## config.mk

```make
export PLATFORM = ihp-sg13g2
export DESIGN_NAME = quadram_block_reader
export DESIGN_NICKNAME = d
export VERILOG_FILES = /design/src/rtl/qram_pkg.sv /design/src/rtl/qram_word_fifo.sv /design/src/rtl/quadram_block_reader.sv
export SDC_FILE = /design/constraint.sdc
export NUM_CORES = 1
export LEC_CHECK = 0
export BUFFER_PORTS_ARGS = -buffer_cell sg13g2_buf_2
export CAP_MARGIN = 20
export CORE_MARGIN = 20
export CORE_UTILIZATION = 40
export CTS_CLUSTER_DIAMETER = 100
export DETAILED_ROUTE_END_ITERATION = 12
export GPL_ROUTABILITY_DRIVEN = 0
export GPL_TIMING_DRIVEN = 0
export SYNTH_ARGS = -nofsm -noshare
export SYNTH_HDL_FRONTEND = slang
export SYNTH_HIERARCHICAL = 1
export SYNTH_SLANG_ARGS = --single-unit
```

## constraint.sdc

```tcl
create_clock -name clk_i -period 1.3 [get_ports clk_i]
set_input_delay 0.13 -clock clk_i [delete_from_list [all_inputs] [get_ports clk_i]]
set_output_delay 0.13 -clock clk_i [all_outputs]
set_load 0.005 [all_outputs]
```

## src/rtl/qram_pkg.sv

```systemverilog
// Shared types and constants for the quadport RAM read-side initiator.
package qram_pkg;

  localparam int unsigned QRAM_ADDR_W = 16;
  localparam int unsigned QRAM_DATA_W = 32;
  localparam int unsigned QRAM_BURST  = 4;

  typedef enum logic [1:0] {
    StIdle  = 2'd0,
    StIssue = 2'd1,
    StDrain = 2'd2,
    StDone  = 2'd3
  } reader_state_t;

  // Four-word mode only from a burst-aligned address with a full burst left.
  function automatic logic [2:0] burst_words(input logic [QRAM_ADDR_W-1:0] addr,
                                             input logic [QRAM_ADDR_W-1:0] remaining);
    return ((addr[1:0] == 2'b00) && (remaining >= 16'(QRAM_BURST))) ? 3'd4 : 3'd1;
  endfunction

endpackage

```

## src/rtl/qram_word_fifo.sv

```systemverilog
// Word buffer accepting 0..4 pushes and at most one pop per cycle.
// Push lane 0 is written first, so lanes keep address order.
module qram_word_fifo #(
  parameter int unsigned Depth = 8,
  parameter int unsigned DataW = 32
) (
  input  logic                     clk_i,
  input  logic                     rst_ni,
  input  logic [2:0]               push_cnt_i,
  input  logic [4*DataW-1:0]       push_data_i,
  input  logic                     pop_i,
  output logic [DataW-1:0]         head_o,
  output logic [$clog2(Depth):0]   count_o,
  output logic                     empty_o
);

  localparam int unsigned AW = $clog2(Depth);
  localparam int unsigned CW = AW + 1;

  logic [DataW-1:0] mem_q [Depth];
  logic [AW-1:0]    wr_ptr_q, rd_ptr_q;
  logic [CW-1:0]    count_q;
  logic             pop_ok;

  assign pop_ok  = pop_i && (count_q != '0);
  assign empty_o = (count_q == '0);
  assign count_o = count_q;
  // Masked so the head reads zero whenever nothing is buffered.
  assign head_o  = empty_o ? '0 : mem_q[rd_ptr_q];

  // Storage write: lanes below push_cnt_i land at consecutive slots.
  always_ff @(posedge clk_i) begin
    for (int unsigned i = 0; i < 4; i++) begin
      if (3'(i) < push_cnt_i) begin
        mem_q[wr_ptr_q + AW'(i)] <= push_data_i[i*DataW +: DataW];
      end
    end
  end

  // Pointer and occupancy bookkeeping.
  always_ff @(posedge clk_i or negedge rst_ni) begin
    if (!rst_ni) begin
      wr_ptr_q <= '0;
      rd_ptr_q <= '0;
      count_q  <= '0;
    end else begin
      wr_ptr_q <= wr_ptr_q + AW'(push_cnt_i);
      rd_ptr_q <= rd_ptr_q + AW'(pop_ok);
      count_q  <= count_q + CW'(push_cnt_i) - CW'(pop_ok);
    end
  end

endmodule

```

## src/rtl/quadram_block_reader.sv

```systemverilog
// Block reader: issues credit-limited single/four-word reads to the quadport
// RAM controller and streams returned words out in address order.
module quadram_block_reader
  import qram_pkg::*;
#(
  parameter int unsigned FIFO_DEPTH = 8
) (
  input  logic        clk_i,
  input  logic        rst_ni,
  input  logic        start_i,
  input  logic [15:0] base_addr_i,
  input  logic [15:0] len_i,
  output logic        busy_o,
  output logic        done_o,
  output logic        qram_ren_o,
  output logic        qram_wen_o,
  output logic        qram_four_o,
  output logic [31:0] qram_addr_o,
  input  logic [31:0] qram_dout_a_i,
  input  logic [31:0] qram_dout_b_i,
  input  logic [31:0] qram_dout_c_i,
  input  logic [31:0] qram_dout_d_i,
  output logic        out_valid_o,
  input  logic        out_ready_i,
  output logic [31:0] out_data_o
);

  reader_state_t                 state_q, state_d;
  logic [QRAM_ADDR_W-1:0]        cur_addr_q, cur_addr_d;
  logic [QRAM_ADDR_W-1:0]        remaining_q, remaining_d;
  // Words requested last cycle; their data is on qram_dout this cycle.
  logic [2:0]                    resp_k_q, resp_k_d;
  logic [2:0]                    k;
  logic [15:0]                   need;
  logic                          issue;
  logic [$clog2(FIFO_DEPTH):0]   fifo_count;
  logic                          fifo_empty;

  assign k     = burst_words(cur_addr_q, remaining_q);
  // Registered count plus in-flight words bounds what the FIFO must absorb.
  assign need  = 16'(fifo_count) + 16'(resp_k_q) + 16'(k);
  assign issue = (state_q == StIssue) && (need <= 16'(FIFO_DEPTH));

  assign busy_o      = (state_q != StIdle);
  assign done_o      = (state_q == StDone);
  assign qram_ren_o  = issue;
  assign qram_wen_o  = 1'b0;
  assign qram_four_o = issue && (k == 3'd4);
  assign qram_addr_o = issue ? {16'h0000, cur_addr_q} : 32'h0;
  assign resp_k_d    = issue ? k : 3'd0;
  assign out_valid_o = !fifo_empty;

  // Next-state, address and remaining-word bookkeeping.
  always_comb begin
    state_d     = state_q;
    cur_addr_d  = cur_addr_q;
    remaining_d = remaining_q;
    case (state_q)
      StIdle: begin
        if (start_i) begin
          cur_addr_d  = base_addr_i;
          remaining_d = len_i;
          state_d     = (len_i != 16'd0) ? StIssue : StDone;
        end
      end
      StIssue: begin
        if (issue) begin
          cur_addr_d  = cur_addr_q + 16'(k);
          remaining_d = remaining_q - 16'(k);
          if (remaining_d == 16'd0) state_d = StDrain;
        end
      end
      StDrain: begin
        if ((resp_k_q == 3'd0) && fifo_empty) state_d = StDone;
      end
      StDone:  state_d = StIdle;
      default: state_d = StIdle;
    endcase
  end

  // State registers; reset also drops any response still in flight.
  always_ff @(posedge clk_i or negedge rst_ni) begin
    if (!rst_ni) begin
      state_q     <= StIdle;
      cur_addr_q  <= '0;
      remaining_q <= '0;
      resp_k_q    <= 3'd0;
    end else begin
      state_q     <= state_d;
      cur_addr_q  <= cur_addr_d;
      remaining_q <= remaining_d;
      resp_k_q    <= resp_k_d;
    end
  end

  qram_word_fifo #(
    .Depth (FIFO_DEPTH),
    .DataW (QRAM_DATA_W)
  ) u_fifo (
    .clk_i       (clk_i),
    .rst_ni      (rst_ni),
    .push_cnt_i  (resp_k_q),
    .push_data_i ({qram_dout_d_i, qram_dout_c_i, qram_dout_b_i, qram_dout_a_i}),
    .pop_i       (out_ready_i),
    .head_o      (out_data_o),
    .count_o     (fifo_count),
    .empty_o     (fifo_empty)
  );

endmodule
```

; ---- Word-level counts from Yosys, hierarchy flattened
; Memory sizes are Yosys's and may differ from the RTL's.
; Index checks and enable logic that the tools add are counted.
; W data, S select, Z words.
[op_classes]
reduce_logical = 17
order_cmp = 6
mux = 24
n_eq_ne = 8
n_addsub = 11
[op_table]
columns = operator, n
row1 = $mux W16, 5
row2 = $pmux W16 S2, 2
row3 = $mux W32, 1
row4 = $add A16 B3 Y16, 1
row5 = $ge A16 B3 Y1 const B, 1
row6 = $logic_not A16 Y1, 1
row7 = $reduce_bool A16 Y1, 1
row8 = $sub A16 B3 Y16, 1
row9 = $mux W2, 5
row10 = $mux W1, 8
row11 = $pmux W2 S4, 1
row12 = $add A3 B2 Y3 const B, 2
row13 = $add A5 B3 Y6, 1
row14 = $le A6 B4 Y1 const B, 1
row15 = $lt A1 B3 Y1 const A, 2
row16 = $lt A2 B3 Y1 const A, 2
row17 = $mux W3, 2
row18 = $ne A2 B2 Y1 const B, 3
row19 = $add A4 B3 Y5, 1
row20 = $logic_and A1 B1 Y1, 5
row21 = $add A4 B3 Y4, 1
row22 = $eq A2 B2 Y1 const B, 2
row23 = $logic_not A2 Y1, 2
row24 = $logic_not A4 Y1, 1
row25 = other kinds (13), 14
[word_totals]
in_bits = 164
out_inout_bits = 70
ff_bits = 47
ramBits = 256
n_memories = 1
[mem_list]
columns = memory, depth, width, rd, rd_clocked_by_memory_dff, write_ports, line_no
row1 = u_fifo.mem_q, 8, 32, 1, 0, 4, qram_word_fifo.sv:20  ; logic [DataW-1:0] mem_q [Depth];

; ---- Longest topological paths before layout
; Gate-level depths: netlist of run 1.
[depth]
depth_word = 8
mapped_depth = 10

; ---- Hierarchy
; The synthesis of run 1 kept the hierarchy.
[by_module_without_submodules]
columns = module, cells_per_inst, area_per_inst_um2, n_inst
row1 = qram_word_fifo, 2774, 40689.7, 1
row2 = quadram_block_reader, 381, 4914.8, 1

; ---- Worst setup path after synthesis of run 1
; OpenSTA, ideal clock, no wires.
[synth_timing]
kind = register -> register
start = register remaining_q[5]
end = register cur_addr_q[9]
t_arrival_ns = 1.209
n_path_buf = 1
path_slack_ns = -0.047
path_stages_with_launch = 8
t_required_ns = 1.162
setup_time_ns = 0.138
path_cell_list = dfrbpq_1 > nor4_2 > and4_1 > o21ai_1 > and3_2 > buf_4 > a21o_1 > a221oi_1
[synth_between]
elab_chain_len = 8
word_cells_on_any_way = 11
classes_between = add/sub: 2 / order compare: 2 / eq/ne: 1 / mux: 3 / reduce/logical: 3
[synth_lines]
columns = item, line_no
row1 = "start, declared", quadram_block_reader.sv:30  ; logic [QRAM_ADDR_W-1:0] remaining_q, remaining_d;
row2 = "start signal, assigned", quadram_block_reader.sv:91  ; remaining_q <= remaining_d;
row3 = $ge A16 B3 Y1 *, qram_pkg.sv:18  ; return ((addr[1:0] == 2'b00) && (remaining >= 16'(QRAM_BURST))) ? 3'd4 : 3'd1;
row4 = $logic_and A1 B1 Y1 *, qram_pkg.sv:18
row5 = $mux W3 *, qram_pkg.sv:18
row6 = $add A5 B3 Y6, quadram_block_reader.sv:41  ; assign need = 16'(fifo_count) + 16'(resp_k_q) + 16'(k);
row7 = $le A6 B4 Y1, quadram_block_reader.sv:42  ; assign issue = (state_q == StIssue) && (need <= 16'(FIFO_DEPTH));
row8 = $logic_and A1 B1 Y1, quadram_block_reader.sv:42
row9 = $ne A2 B2 Y1 (no line), --
row10 = $reduce_and A3 Y1 (no line), --
row11 = "end signal, assigned", quadram_block_reader.sv:90  ; cur_addr_q <= cur_addr_d;
row12 = "end, declared", quadram_block_reader.sv:29  ; logic [QRAM_ADDR_W-1:0] cur_addr_q, cur_addr_d;
; Mark *: on every way between the ends. The rest lies on a longest branch, timed or not. The select of a mux whose other input is x is not followed.
; A chain may end at the register's enable or synchronous reset.

==> flow_summary.toml, run 1 <==
[sta]
setup_viol = 343
fin_crit_sh_pct = 137
max_freq_mhz = 562
min_period_ns = 1.78
drv_fanout = 0
worst_slew_pin_slew_ns = 0.352
timing.hold.ws_ns = 0.0749
relSlewSlack_pct = 85.9
rsz0062_at_grt = "true"
hold_viol = 0
worst_slack_ns = -0.480
maxSlewViolCount = 0
finClkSkew_ns = 0.0102

[final_layout]
instances_no_fill = 4151
nets = 4300
areaGrowthSynthToFinish_pct = 49.3
fillers = 5270
multi_input_area_mm2 = 0.0243
seqCellArea_mm2 = 0.0148
final_core_util_pct = 60.7
drive_gt1_share_pct = 30.5
antenna_cells = 0

[synth]
yosysMostFrequentCell = "a21oi_1"
ys_warn_count = 4
ys_types = 43
synthFlopType = "dfrbpq_1"
synth_top_area_share_pct = 32.4
ys_top_cells_by_area = "dfrbpq_1 (32%), a21oi_1 (8.8%), o21ai_1 (7.5%)"
synth_commonest_cells = "a21oi_1 (444), o21ai_1 (376), dfrbpq_1 (302)"
synth-seq-cells = 302
ys_seq_area_share_pct = 32.4
syn_area_mm2 = 0.0456
yosysTopAreaCell = "dfrbpq_1"
syn_inst = 3155
syn_area_per_cell_um2 = 14.5

[worst_setup_path]
crit_path_max_incr_delay_ns = 0.29
cpMostUsedCell = "buf_4"
r2r_cells = 11
cp.depth = 11
crit_path_max_fanout = 8
reg2reg_to = "u_fifo/mem_q[5][30]$_DFFE_PP_"
crit_required_ns = 1.47
worst-path-buf-inv = 6
crit_chain = "buf_8 -> or2_1 -> buf_8 -> buf_16 -> buf_4 -> buf_4 -> buf_4 -> o21ai_1 -> nand3_1 -> a221oi_1 -> a21oi_1"
crit_family = "buffers and inverters"
cpMaxStageDelayCell = "a221oi_1"
crit_arrival_ns = 1.95
cp-end-kind = "register"
crit_type = "reg -> reg"
worstSetupStartpointType = "register"
ff2ff_setup_slack_ns = -0.48
r2r_start = "u_fifo/wr_ptr_q[1]$_DFF_PN0_"

[place]
dp_cells = 3793
dp_hpwl_mm = 133
io_buffers = 88

[worst_hold_path]
hp-start = "len_i[8]"
hold_depth = 3
min_to = "remaining_q[8]$_DFFE_PN0P_"
hold_class = "in -> reg"

[drt]
wl_mm = 194
vias_per_cell = 7.48
drcViolationCount = 0
dr.first_iter.drc_count = 3863
routedWlPerCell_um = 46.7
first_pass_iters = 5
ant_nets = 0
vias = 31000

[clock_network]
htree_levels = 3
clock_latency_ns = 0.30
cts.sinks = 302
cts_buffers = 51
clk_pin_slew_worst_paths_ns = 0.03
cts_tree = "built"
cts_max_path_buffers = 3
root_buffer = "buf_16"

[power]
switching_share_pct = 34.8
power_frac_clock_pct = 13.2
p_per_area_mw_per_mm2 = 1160
irDropWorstVdd_mv = 44.0
p_int_mw = 51.7
p_comb_share_pct = 60.5
seqPwrFrac_pct = 26.4
p_leak_nw = 3600
p_sw_mw = 27.6

[floorplan]
rows = 88
die_h_um = 378
initial_utilization_pct = 40.6
die_x_um = 378
die_area_mm2 = 0.143
ios = 234
core_region_area_mm2 = 0.112
tap_cells = 0

[outcome]
status = "finished with violations"
violations = "negative setup slack"

[global_route]
grt_pass1_wl_mm = 249
antenna_found_initial = 1
grt_overflow = 0
grt_start_max_net_pins = 11
grt_use_total_pct = 15.9
grt_pass1_vias = 28200

[job]
cap_violations = 0
-- per-stage QoR --
| step | worst slack [ns] | TNS (ns) | power, mW | cell area (um2) |
|---|---|---|---|---|
| after floorplan | 0.000957 | 0 | 39.6 | 47600 |
| after detailed placement | -1.11 | -257.86 | 50.5 | 50400 |
| after global routing | -0.644 | -121.74 | 81.4 | 68100 |
| after global placement | -0.480 | -47.12 | 48.1 | 48400 |
| final | -0.480 | -97.22 | 79.2 | 68100 |
| after CTS | -0.530 | -74.71 | 72.4 | 63800 |
-- cell usage in the layout (no fill, tap or decap), types with 8 or more instances in the layout --
master	synthesis	final
nor4_1	50	44
buf_16	9	285
nand2_1	300	199
a221oi_1	79	79
nor3_1	93	71
nor2_2	3	23
tielo	1	18
buf_1	122	265
nand2_2	5	106
xnor2_1	8	8
nor4_2	3	9
and2_1	18	18
mux4_1	64	64
a22oi_1	204	204
mux2_1	75	75
nand2b_1	10	9
a21oi_1	444	302
or2_1	20	19
o21ai_1	376	376
nor2_1	72	52
nand3_1	28	28
buf_4	113	120
a21o_1	191	188
a21oi_2	3	145
buf_2	137	239
dfrbpq_1	302	284
inv_1	267	267
buf_8	97	273
dlygate4sd3_1	0	15
dfrbpq_2	0	18
nand4_1	10	10
tiehi	1	256
nor3_2	6	28
-- final cells by class --
cell class                      instances  share of cell area [%]
Buffer                                435                    11.2
Clock buffer                           63                    4.10
Clock inverter                          5                  0.0506
Inverter                              269                    2.19
Multi-Input combinational cell       2104                    35.7
Sequential cell                       302                    21.8
Tie cell                              274                    2.92
Timing Repair Buffer                  699                    22.0
-- kinds of logic after synthesis --
| family | Yosys count | synth area share [%] |
|---|---|---|
| compound gates | 1297 | 29.1 |
| xor+xnor | 13 | 0.414 |
| buf+inv | 747 | 17.4 |
| flops | 302 | 32.4 |
| mux | 139 | 8.33 |
| other cells | 2 | 0.0318 |
| simple gates | 655 | 12.3 |
-- how the worst max path moves through the flow --
stage | startpoint | endpoint | slack (ns)
after floorplan | remaining_q[4]$_DFFE_PN0P_ | cur_addr_q[9]$_DFFE_PN0P_ | 0.001
after global placement | remaining_q[4]$_DFFE_PN0P_ | qram_addr_o[0] | -0.48
after detailed placement | resp_k_q[2]$_DFF_PN0_ | u_fifo/mem_q[2][28]$_DFFE_PP_ | -1.11
after CTS | remaining_q[4]$_DFFE_PN0P_ | qram_addr_o[14] | -0.53
after global routing | remaining_q[14]$_DFFE_PN0P_ | qram_addr_o[13] | -0.64
final | u_fifo/wr_ptr_q[1]$_DFF_PN0_ | u_fifo/mem_q[5][30]$_DFFE_PP_ | -0.48
-- power by group through the flow --
stage / registers (mW) / clock network, mW / logic, mW
2_1_floorplan: 20.0 / 0 / 19.5
3_3_place_gp: 20.6 / 0 / 27.6
3_5_place_dp: 20.6 / 0 / 29.8
4_1_cts: 20.6 / 10.3 / 41.5
5_1_grt: 21.1 / 10.7 / 49.6
6_report: 20.9 / 10.4 / 47.9
-- state kept, by name (all words and copies together) (netlist names) --
register and cells:
u_fifo/mem_q 256, remaining_q 16, state_q 2, cur_addr_q 16, u_fifo/wr_ptr_q 3, resp_k_q 2
u_fifo/rd_ptr_q 3, u_fifo/count_o 4
-- worst register-to-register path, stage by stage, from the launching register on --
cell and delay (ns):
dfrbpq_2 0.22, buf_8 0.10, or2_1 0.16, buf_8 0.11
buf_16 0.08, buf_4 0.09, buf_4 0.09, buf_4 0.11
o21ai_1 0.16, nand3_1 0.18, a221oi_1 0.29, a21oi_1 0.07
-- what timing repair did --
item,in CTS,in global routing
pin swaps,226,280
setup buffers,198,134
gates resized for setup,1182,419
hold buffers,15,0
endpoints found under the hold margin,15,0
gates cloned,0,0
endpoints found under the setup margin,352,345
-- per-layer routing --
metal,track usage (%),vias up,wire length [um]
Metal2,34.8,14300,78100
Metal5,0.711,-,3800
Metal3,25.3,3256,80600
Metal4,3.88,352,31200
Metal1,-,13100,-
Power figures use the tool's default switching activity.
==> run 2, diff against run 1 <==
--- a/config.mk
+++ b/config.mk
@@ -7,12 +7,15 @@
 export LEC_CHECK = 0
 export BUFFER_PORTS_ARGS = -buffer_cell sg13g2_buf_2
 export CAP_MARGIN = 20
+export CELL_PAD_IN_SITES_DETAIL_PLACEMENT = 1
+export CELL_PAD_IN_SITES_GLOBAL_PLACEMENT = 2
 export CORE_MARGIN = 20
-export CORE_UTILIZATION = 40
+export CORE_UTILIZATION = 36
 export CTS_CLUSTER_DIAMETER = 100
 export DETAILED_ROUTE_END_ITERATION = 12
 export GPL_ROUTABILITY_DRIVEN = 0
 export GPL_TIMING_DRIVEN = 0
+export PLACE_DENSITY_LB_ADDON = 0.1
 export SYNTH_ARGS = -nofsm -noshare
 export SYNTH_HDL_FRONTEND = slang
 export SYNTH_HIERARCHICAL = 1
==> run 2 against run 1 <==
The run still ends with negative setup slack unresolved. Die area is 9.9% higher. Via count down 0.51%. Sequential share of layout area decreased by 0.63 points. Clock-buffer cell count is 11 lower. Flip-flop and latch count unchanged. Setup slack worse by 0.11 ns. Utilization down 4.6 points. Critical path type is now reg -> out. Highest routed layer unchanged.
==> flow_summary.toml, run 2 (synthesis results as in run 1) <==
[sta]
hold_viol = 0
worst_slack_ns = -0.588
timing.hold.ws_ns = 0.0514
fin_crit_sh_pct = 145
max_freq_mhz = 530
worst_slew_pin_slew_ns = 0.392
setup_viol = 345
finClkSkew_ns = 0.0147
rsz0062_at_grt = "true"
drv_fanout = 0
maxSlewViolCount = 0
relSlewSlack_pct = 84.4
min_period_ns = 1.89

[worst_setup_path]
crit_family = "simple AND/OR/NAND/NOR gates"
crit_type = "reg -> out"
worst-path-buf-inv = 7
cpMaxStageDelayCell = "nor4_2"
crit_path_max_incr_delay_ns = 0.23
crit_path_max_fanout = 7
crit_required_ns = 1.17
crit_chain = "nor4_2 -> nand4_1 -> buf_4 -> buf_8 -> o21ai_1 -> nand2_2 -> buf_8 -> inv_8 -> buf_16 -> buf_16 -> and2_1 -> buf_2"
crit_arrival_ns = 1.76
worstSetupStartpointType = "register"
cp-end-kind = "primary output"

[place]
io_buffers = 88
pre_cts_ws_ns = -1.22
place_area_mm2 = 0.0504
dp_hpwl_mm = 161

[global_route]
grt_pass1_wl_mm = 287
grt_start_max_net_pins = 11
use_metal4_pct = 3.18
grt_use_total_pct = 17.1
grt_busiest_layer = "Metal2"
grt_use_metal3_pct = 27.0
globalRoutemetal2Util_pct = 39.6
grt_pass1_vias = 29600
antenna_found_initial = 1
grt_overflow = 0

[final_layout]
top_regs = "u_fifo/mem_q: 256 flops, cur_addr_q: 16 flops, remaining_q: 16 flops"
fin_area_mm2 = 0.0702
areaGrowthSynthToFinish_pct = 53.8
final_cell_mix = "o21ai_1 (376), buf_16 (331), buf_8 (286), dfrbpq_1 (283), buf_1 (277)"
drive_gt1_share_pct = 31.1
final_common_cell = "o21ai_1"
top_register = "u_fifo/mem_q"
nets = 4326
antenna_cells = 0
final_core_util_pct = 56.1
largest_reg_flops = 256

[outcome]
status = "finished with violations"
violations = "negative setup slack"

[drt]
ant_nets = 0
first_pass_iters = 5
dr.first_iter.drc_count = 3222
wl_mm = 223
routedWlPerCell_um = 53.6
drcViolationCount = 0
vias_per_cell = 7.41
vias = 30900

[floorplan]
die_x_um = 396
initial_utilization_pct = 36.5
ios = 234
tap_cells = 0
die_area_mm2 = 0.157
die_h_um = 396
rows = 93
core_region_area_mm2 = 0.125

[power]
p_per_area_mw_per_mm2 = 1200
p_leak_nw = 3820
irDropWorstVdd_mv = 90.3
total_power_mw = 84.2

[clock_network]
htree_levels = 3
clk_pin_slew_worst_paths_ns = 0.03
cts_tree = "built"
clock_latency_ns = 0.30
root_buffer = "buf_16"
cts.sinks = 302
cts_buffers = 49
cts_max_path_buffers = 3

[worst_hold_path]
hold_class = "in -> reg"

[job]
cap_violations = 0
## run 2: repair_timing
action                                   CTS  global route
pin swaps                                275           225
gates cloned                               0             0
hold buffers                              11             0
setup buffers                            243           122
gates resized for setup                 1448           305
hold endpoints to repair                  11             0
endpoints found under the setup margin   352           348
## run 2: per-stage QoR
step           std cells  TNS [ns]
6_report            4167   -120.15
5_1_grt             4167   -150.08
4_1_cts             4074    -82.94
3_5_place_dp        3793   -306.13
3_3_place_gp        3515    -49.06
2_1_floorplan       3427         0
## run 2: final timing paths
kind | startpoint | end | slack (ns) | depth (start not counted)
worst max-delay path | remaining_q[9]$_DFFE_PN0P_ | qram_addr_o[0] | -0.59 | 12
worst min-delay path | len_i[4] | remaining_q[4]$_DFFE_PN0P_ | 0.05 | 3
worst max register to register | resp_k_q[2]$_DFF_PN0_ | u_fifo/mem_q[2][20]$_DFFE_PP_ | -0.52 | 15
worst min register to register | u_fifo/mem_q[6][10]$_DFFE_PP_ | u_fifo/mem_q[6][10]$_DFFE_PP_ | 0.30 | 2
max in group asynchronous | rst_ni | remaining_q[3]$_DFFE_PN0P_ | 0.64 | 3
min in group asynchronous | rst_ni | u_fifo/wr_ptr_q[2]$_DFF_PN0_ | 0.33 | 2
## run 2: cell type report
class                      instances  area [um2]
buffer                           444        8730
fill                            7906       54900
clock buffer                      52        2320
multi-input combinational       2104       24600
clock inverter                     4        27.2
timing repair buffer             718       16200
tie                              274        1990
inverter                         269        1490
sequential                       302       14800
## run 2: worst reg2reg max path, delay by kind of cell, from the launching register on
family / cells / stage delay (ns)
AO/OA/AOI/OAI: 4 / 0.48
buffers and inverters: 10 / 0.86
flip-flops: 1 / 0.19
AND/OR/NAND/NOR: 1 / 0.17
## run 2: power breakdown
part           internal (mW)  switching (mW)
clock                   5.73            3.41
sequential              18.9            2.00
combinational           29.8            24.3
total                   54.4            29.8
## run 2: metal layers
metal	wire [um]	share of wire, %
Metal5	1760	0.79
Metal4	26900	12
Metal3	93100	42
Metal2	101000	45
==> run 3, diff against run 2 <==
--- a/config.mk
+++ b/config.mk
@@ -5,12 +5,13 @@
 export SDC_FILE = /design/constraint.sdc
 export NUM_CORES = 1
 export LEC_CHECK = 0
+export ABC_AREA = 1
 export BUFFER_PORTS_ARGS = -buffer_cell sg13g2_buf_2
 export CAP_MARGIN = 20
 export CELL_PAD_IN_SITES_DETAIL_PLACEMENT = 1
 export CELL_PAD_IN_SITES_GLOBAL_PLACEMENT = 2
 export CORE_MARGIN = 20
-export CORE_UTILIZATION = 36
+export CORE_UTILIZATION = 34
 export CTS_CLUSTER_DIAMETER = 100
 export DETAILED_ROUTE_END_ITERATION = 12
 export GPL_ROUTABILITY_DRIVEN = 0
==> run 3 against run 2 <==
The flow still finishes with violations (negative setup slack). Critical path depth is 3 higher. Wire length is 5.1% lower. Final cell count is 8.5% higher. Area after synthesis is 5.3% lower. Sequential share of layout area is 1.8 points higher. Clock-buffer cell count stayed put. Critical path type is now reg -> reg. Critical endpoint is now cur_addr_q[15]$_DFFE_PN0P_. Largest power group unchanged.
==> flow_summary.toml, run 3 <==
[sta]
max_freq_mhz = 485
worst_slew_pin_slew_ns = 0.378
fin_crit_sh_pct = 159
hold_viol = 0
maxSlewViolCount = 0
finClkSkew_ns = 0.00925
setup_viol = 341
relSlewSlack_pct = 84.9
min_period_ns = 2.06
worst_slack_ns = -0.761
rsz0062_at_grt = "true"
drv_fanout = 0

[global_route]
grt_use_metal3_pct = 27.2
grt_pass1_wl_mm = 278
grt_pass1_vias = 30000
globalRoutemetal2Util_pct = 36.6
grt_use_total_pct = 16.4
use_metal4_pct = 2.55
grt_busiest_layer = "Metal2"
grt_overflow = 0
antenna_found_initial = 1
grt_start_max_net_pins = 9

[synth]
synth-seq-cells = 302
synthFlopType = "dfrbpq_1"
synth_top_area_share_pct = 34.3
ys_top_cells_by_area = "dfrbpq_1 (34%), a21oi_1 (13%), o21ai_1 (10%)"
ys_warn_count = 4
ys_seq_area_share_pct = 34.3
syn_inst = 3500
yosysMostFrequentCell = "a21oi_1"
ys_types = 36
synth_commonest_cells = "a21oi_1 (617), nand2_1 (592), o21ai_1 (494)"
syn_area_mm2 = 0.0432
syn_area_per_cell_um2 = 12.3
yosysTopAreaCell = "dfrbpq_1"

[worst_setup_path]
crit_required_ns = 1.47
cp-end-kind = "register"
reg2reg_to = "cur_addr_q[15]$_DFFE_PN0P_"
r2r_start = "cur_addr_q[0]$_DFFE_PN0P_"
crit_type = "reg -> reg"
ff2ff_setup_slack_ns = -0.76
crit_arrival_ns = 2.23
crit_path_max_fanout = 7
r2r_cells = 15
worstSetupStartpointType = "register"

[final_layout]
drive_gt1_share_pct = 28.9
multi_input_area_mm2 = 0.0233
largest_reg_flops = 256
final_cell_mix = "a21oi_1 (496), o21ai_1 (494), nand2_1 (448), buf_1 (314), inv_1 (305)"
fillers = 8633
nets = 4678
areaGrowthSynthToFinish_pct = 49.8
top_register = "u_fifo/mem_q"
seqCellArea_mm2 = 0.0148
instances_no_fill = 4521
top_regs = "u_fifo/mem_q: 256 flops, cur_addr_q: 16 flops, remaining_q: 16 flops"
final_common_cell = "a21oi_1"

[drt]
vias_per_cell = 6.82
first_pass_iters = 5
dr.first_iter.drc_count = 2752
vias = 30800
drcViolationCount = 0
wl_mm = 212
ant_nets = 0
routedWlPerCell_um = 46.9

[floorplan]
core_region_area_mm2 = 0.125
die_area_mm2 = 0.157
tap_cells = 0
die_h_um = 396
initial_utilization_pct = 34.5
ios = 234
die_x_um = 396
rows = 93

[power]
p_comb_share_pct = 61.1
power_frac_clock_pct = 11.8
irDropWorstVdd_mv = 40.6
p_sw_mw = 28.0
p_int_mw = 48.5
seqPwrFrac_pct = 27.0
switching_share_pct = 36.6
p_per_area_mw_per_mm2 = 1180
total_power_mw = 76.5
p_leak_nw = 3970

[clock_network]
cts_buffers = 49
cts_max_path_buffers = 3
cts_hold_buffers = 0
clk_pin_slew_worst_paths_ns = 0.03
root_buffer = "buf_16"
clock_latency_ns = 0.29
cts_tree = "built"
htree_levels = 3
cts.sinks = 302

[outcome]
violations = "negative setup slack"
status = "finished with violations"

[worst_hold_path]
hold_class = "in -> async"

[place]
io_buffers = 120
dp_hpwl_mm = 161
dp_cells = 4184

[job]
cap_violations = 0
run 3: cell count changes after synthesis, sizes merged, moves of 25 or more:
cell	change
nand2	+304
a21o	-180
a21oi	+175
nor2	+145
o21ai	+118
nand3	+116
nor3	-85
mux2	-75
mux4	-64
buf	-60
inv	+60
a221oi	-47
nor4	-43
a22oi	+25
run 3: power by group through the flow:
stage	clock, mW	sequential (mW)	combinational, mW
6_report	9.06	20.7	46.8
5_1_grt	9.37	20.9	49.2
4_1_cts	8.98	20.4	39.0
3_5_place_dp	0	20.4	27.0
3_3_place_gp	0	20.3	24.8
2_1_floorplan	0	20.0	15.3
run 3: critical path, stage by stage (launching register included):
cell and delay (ns):
dfrbpq_1 0.23, nor2_2 0.12, nand2_2 0.14, buf_2 0.12, buf_1 0.07, nand2_2 0.04
nand4_1 0.15, nor3_2 0.14, nand4_1 0.22, nor3_2 0.20, buf_2 0.13, nand4_1 0.14
nand2_1 0.08, nand3_1 0.08, nand2_1 0.05, nand2_1 0.04
run 3: cell type report:
cell class,instances,area share [%]
Sequential cell,302,22.9
Multi-Input combinational cell,2449,36.0
Clock inverter,5,0.0477
Antenna cell,1,0.00842
Clock buffer,52,3.58
Timing Repair Buffer,707,20.6
Inverter,329,3.08
Tie cell,274,3.07
Buffer,402,10.7
run 3: worst max-delay path by stage:
stage                                               end  depth (start not counted)                          from
after floorplan                  state_q[0]$_DFFE_PN0P_                         17   remaining_q[11]$_DFFE_PN0P_
after global placement           state_q[0]$_DFFE_PN0P_                         17    remaining_q[9]$_DFFE_PN0P_
after detailed placement  u_fifo/mem_q[4][29]$_DFFE_PP_                         15  u_fifo/wr_ptr_q[0]$_DFF_PN0_
after CTS                        state_q[0]$_DFFE_PN0P_                         17   remaining_q[11]$_DFFE_PN0P_
after global routing         cur_addr_q[15]$_DFFE_PN0P_                         15     cur_addr_q[0]$_DFFE_PN0P_
final                        cur_addr_q[15]$_DFFE_PN0P_                         15     cur_addr_q[0]$_DFFE_PN0P_
run 3: cells by family (layout without fill, tap and decap cells):
logic type	after synthesis	in the layout	share of synthesized area [%]
other cells	2	275	0.0336
simple gates	1038	1038	19.0
buf+inv	747	1495	15.2
compound gates	1388	1388	30.7
xor+xnor	23	23	0.773
flops	302	302	34.3
run 3: timing repair:
item | in CTS | in global routing
setup buffers | 209 | 121
cloned | 0 | 0
resized for setup | 1062 | 550
endpoints found under the setup margin | 348 | 343
pin swaps | 164 | 232
hold endpoints to repair | 0 | 0
run 3: per-layer routing:
| metal | up-vias | part of all wire, % | wire [um] |
|---|---|---|---|
| Metal1 | 13800 | - | - |
| Metal2 | 15100 | 45 | 95700 |
| Metal3 | 1752 | 44 | 94200 |
| Metal4 | 85 | 9.8 | 20900 |
| Metal5 | - | 0.58 | 1230 |
run 3: through the flow:
step                      cell area (um2)  hold slack, ns  setup TNS, ns  worst slack (ns)  util [%]
after floorplan                     45200           0.227          -7.17            -0.432         -
after global placement              46300           0.277         -87.02            -0.918      37.0
after detailed placement            48400           0.281        -309.06             -1.22      38.7
after CTS                           59700         0.00406        -101.40            -0.607      47.7
after global routing                64700          0.0139        -144.78            -0.891      51.7
final                               64700          0.0595        -108.74            -0.761      51.7
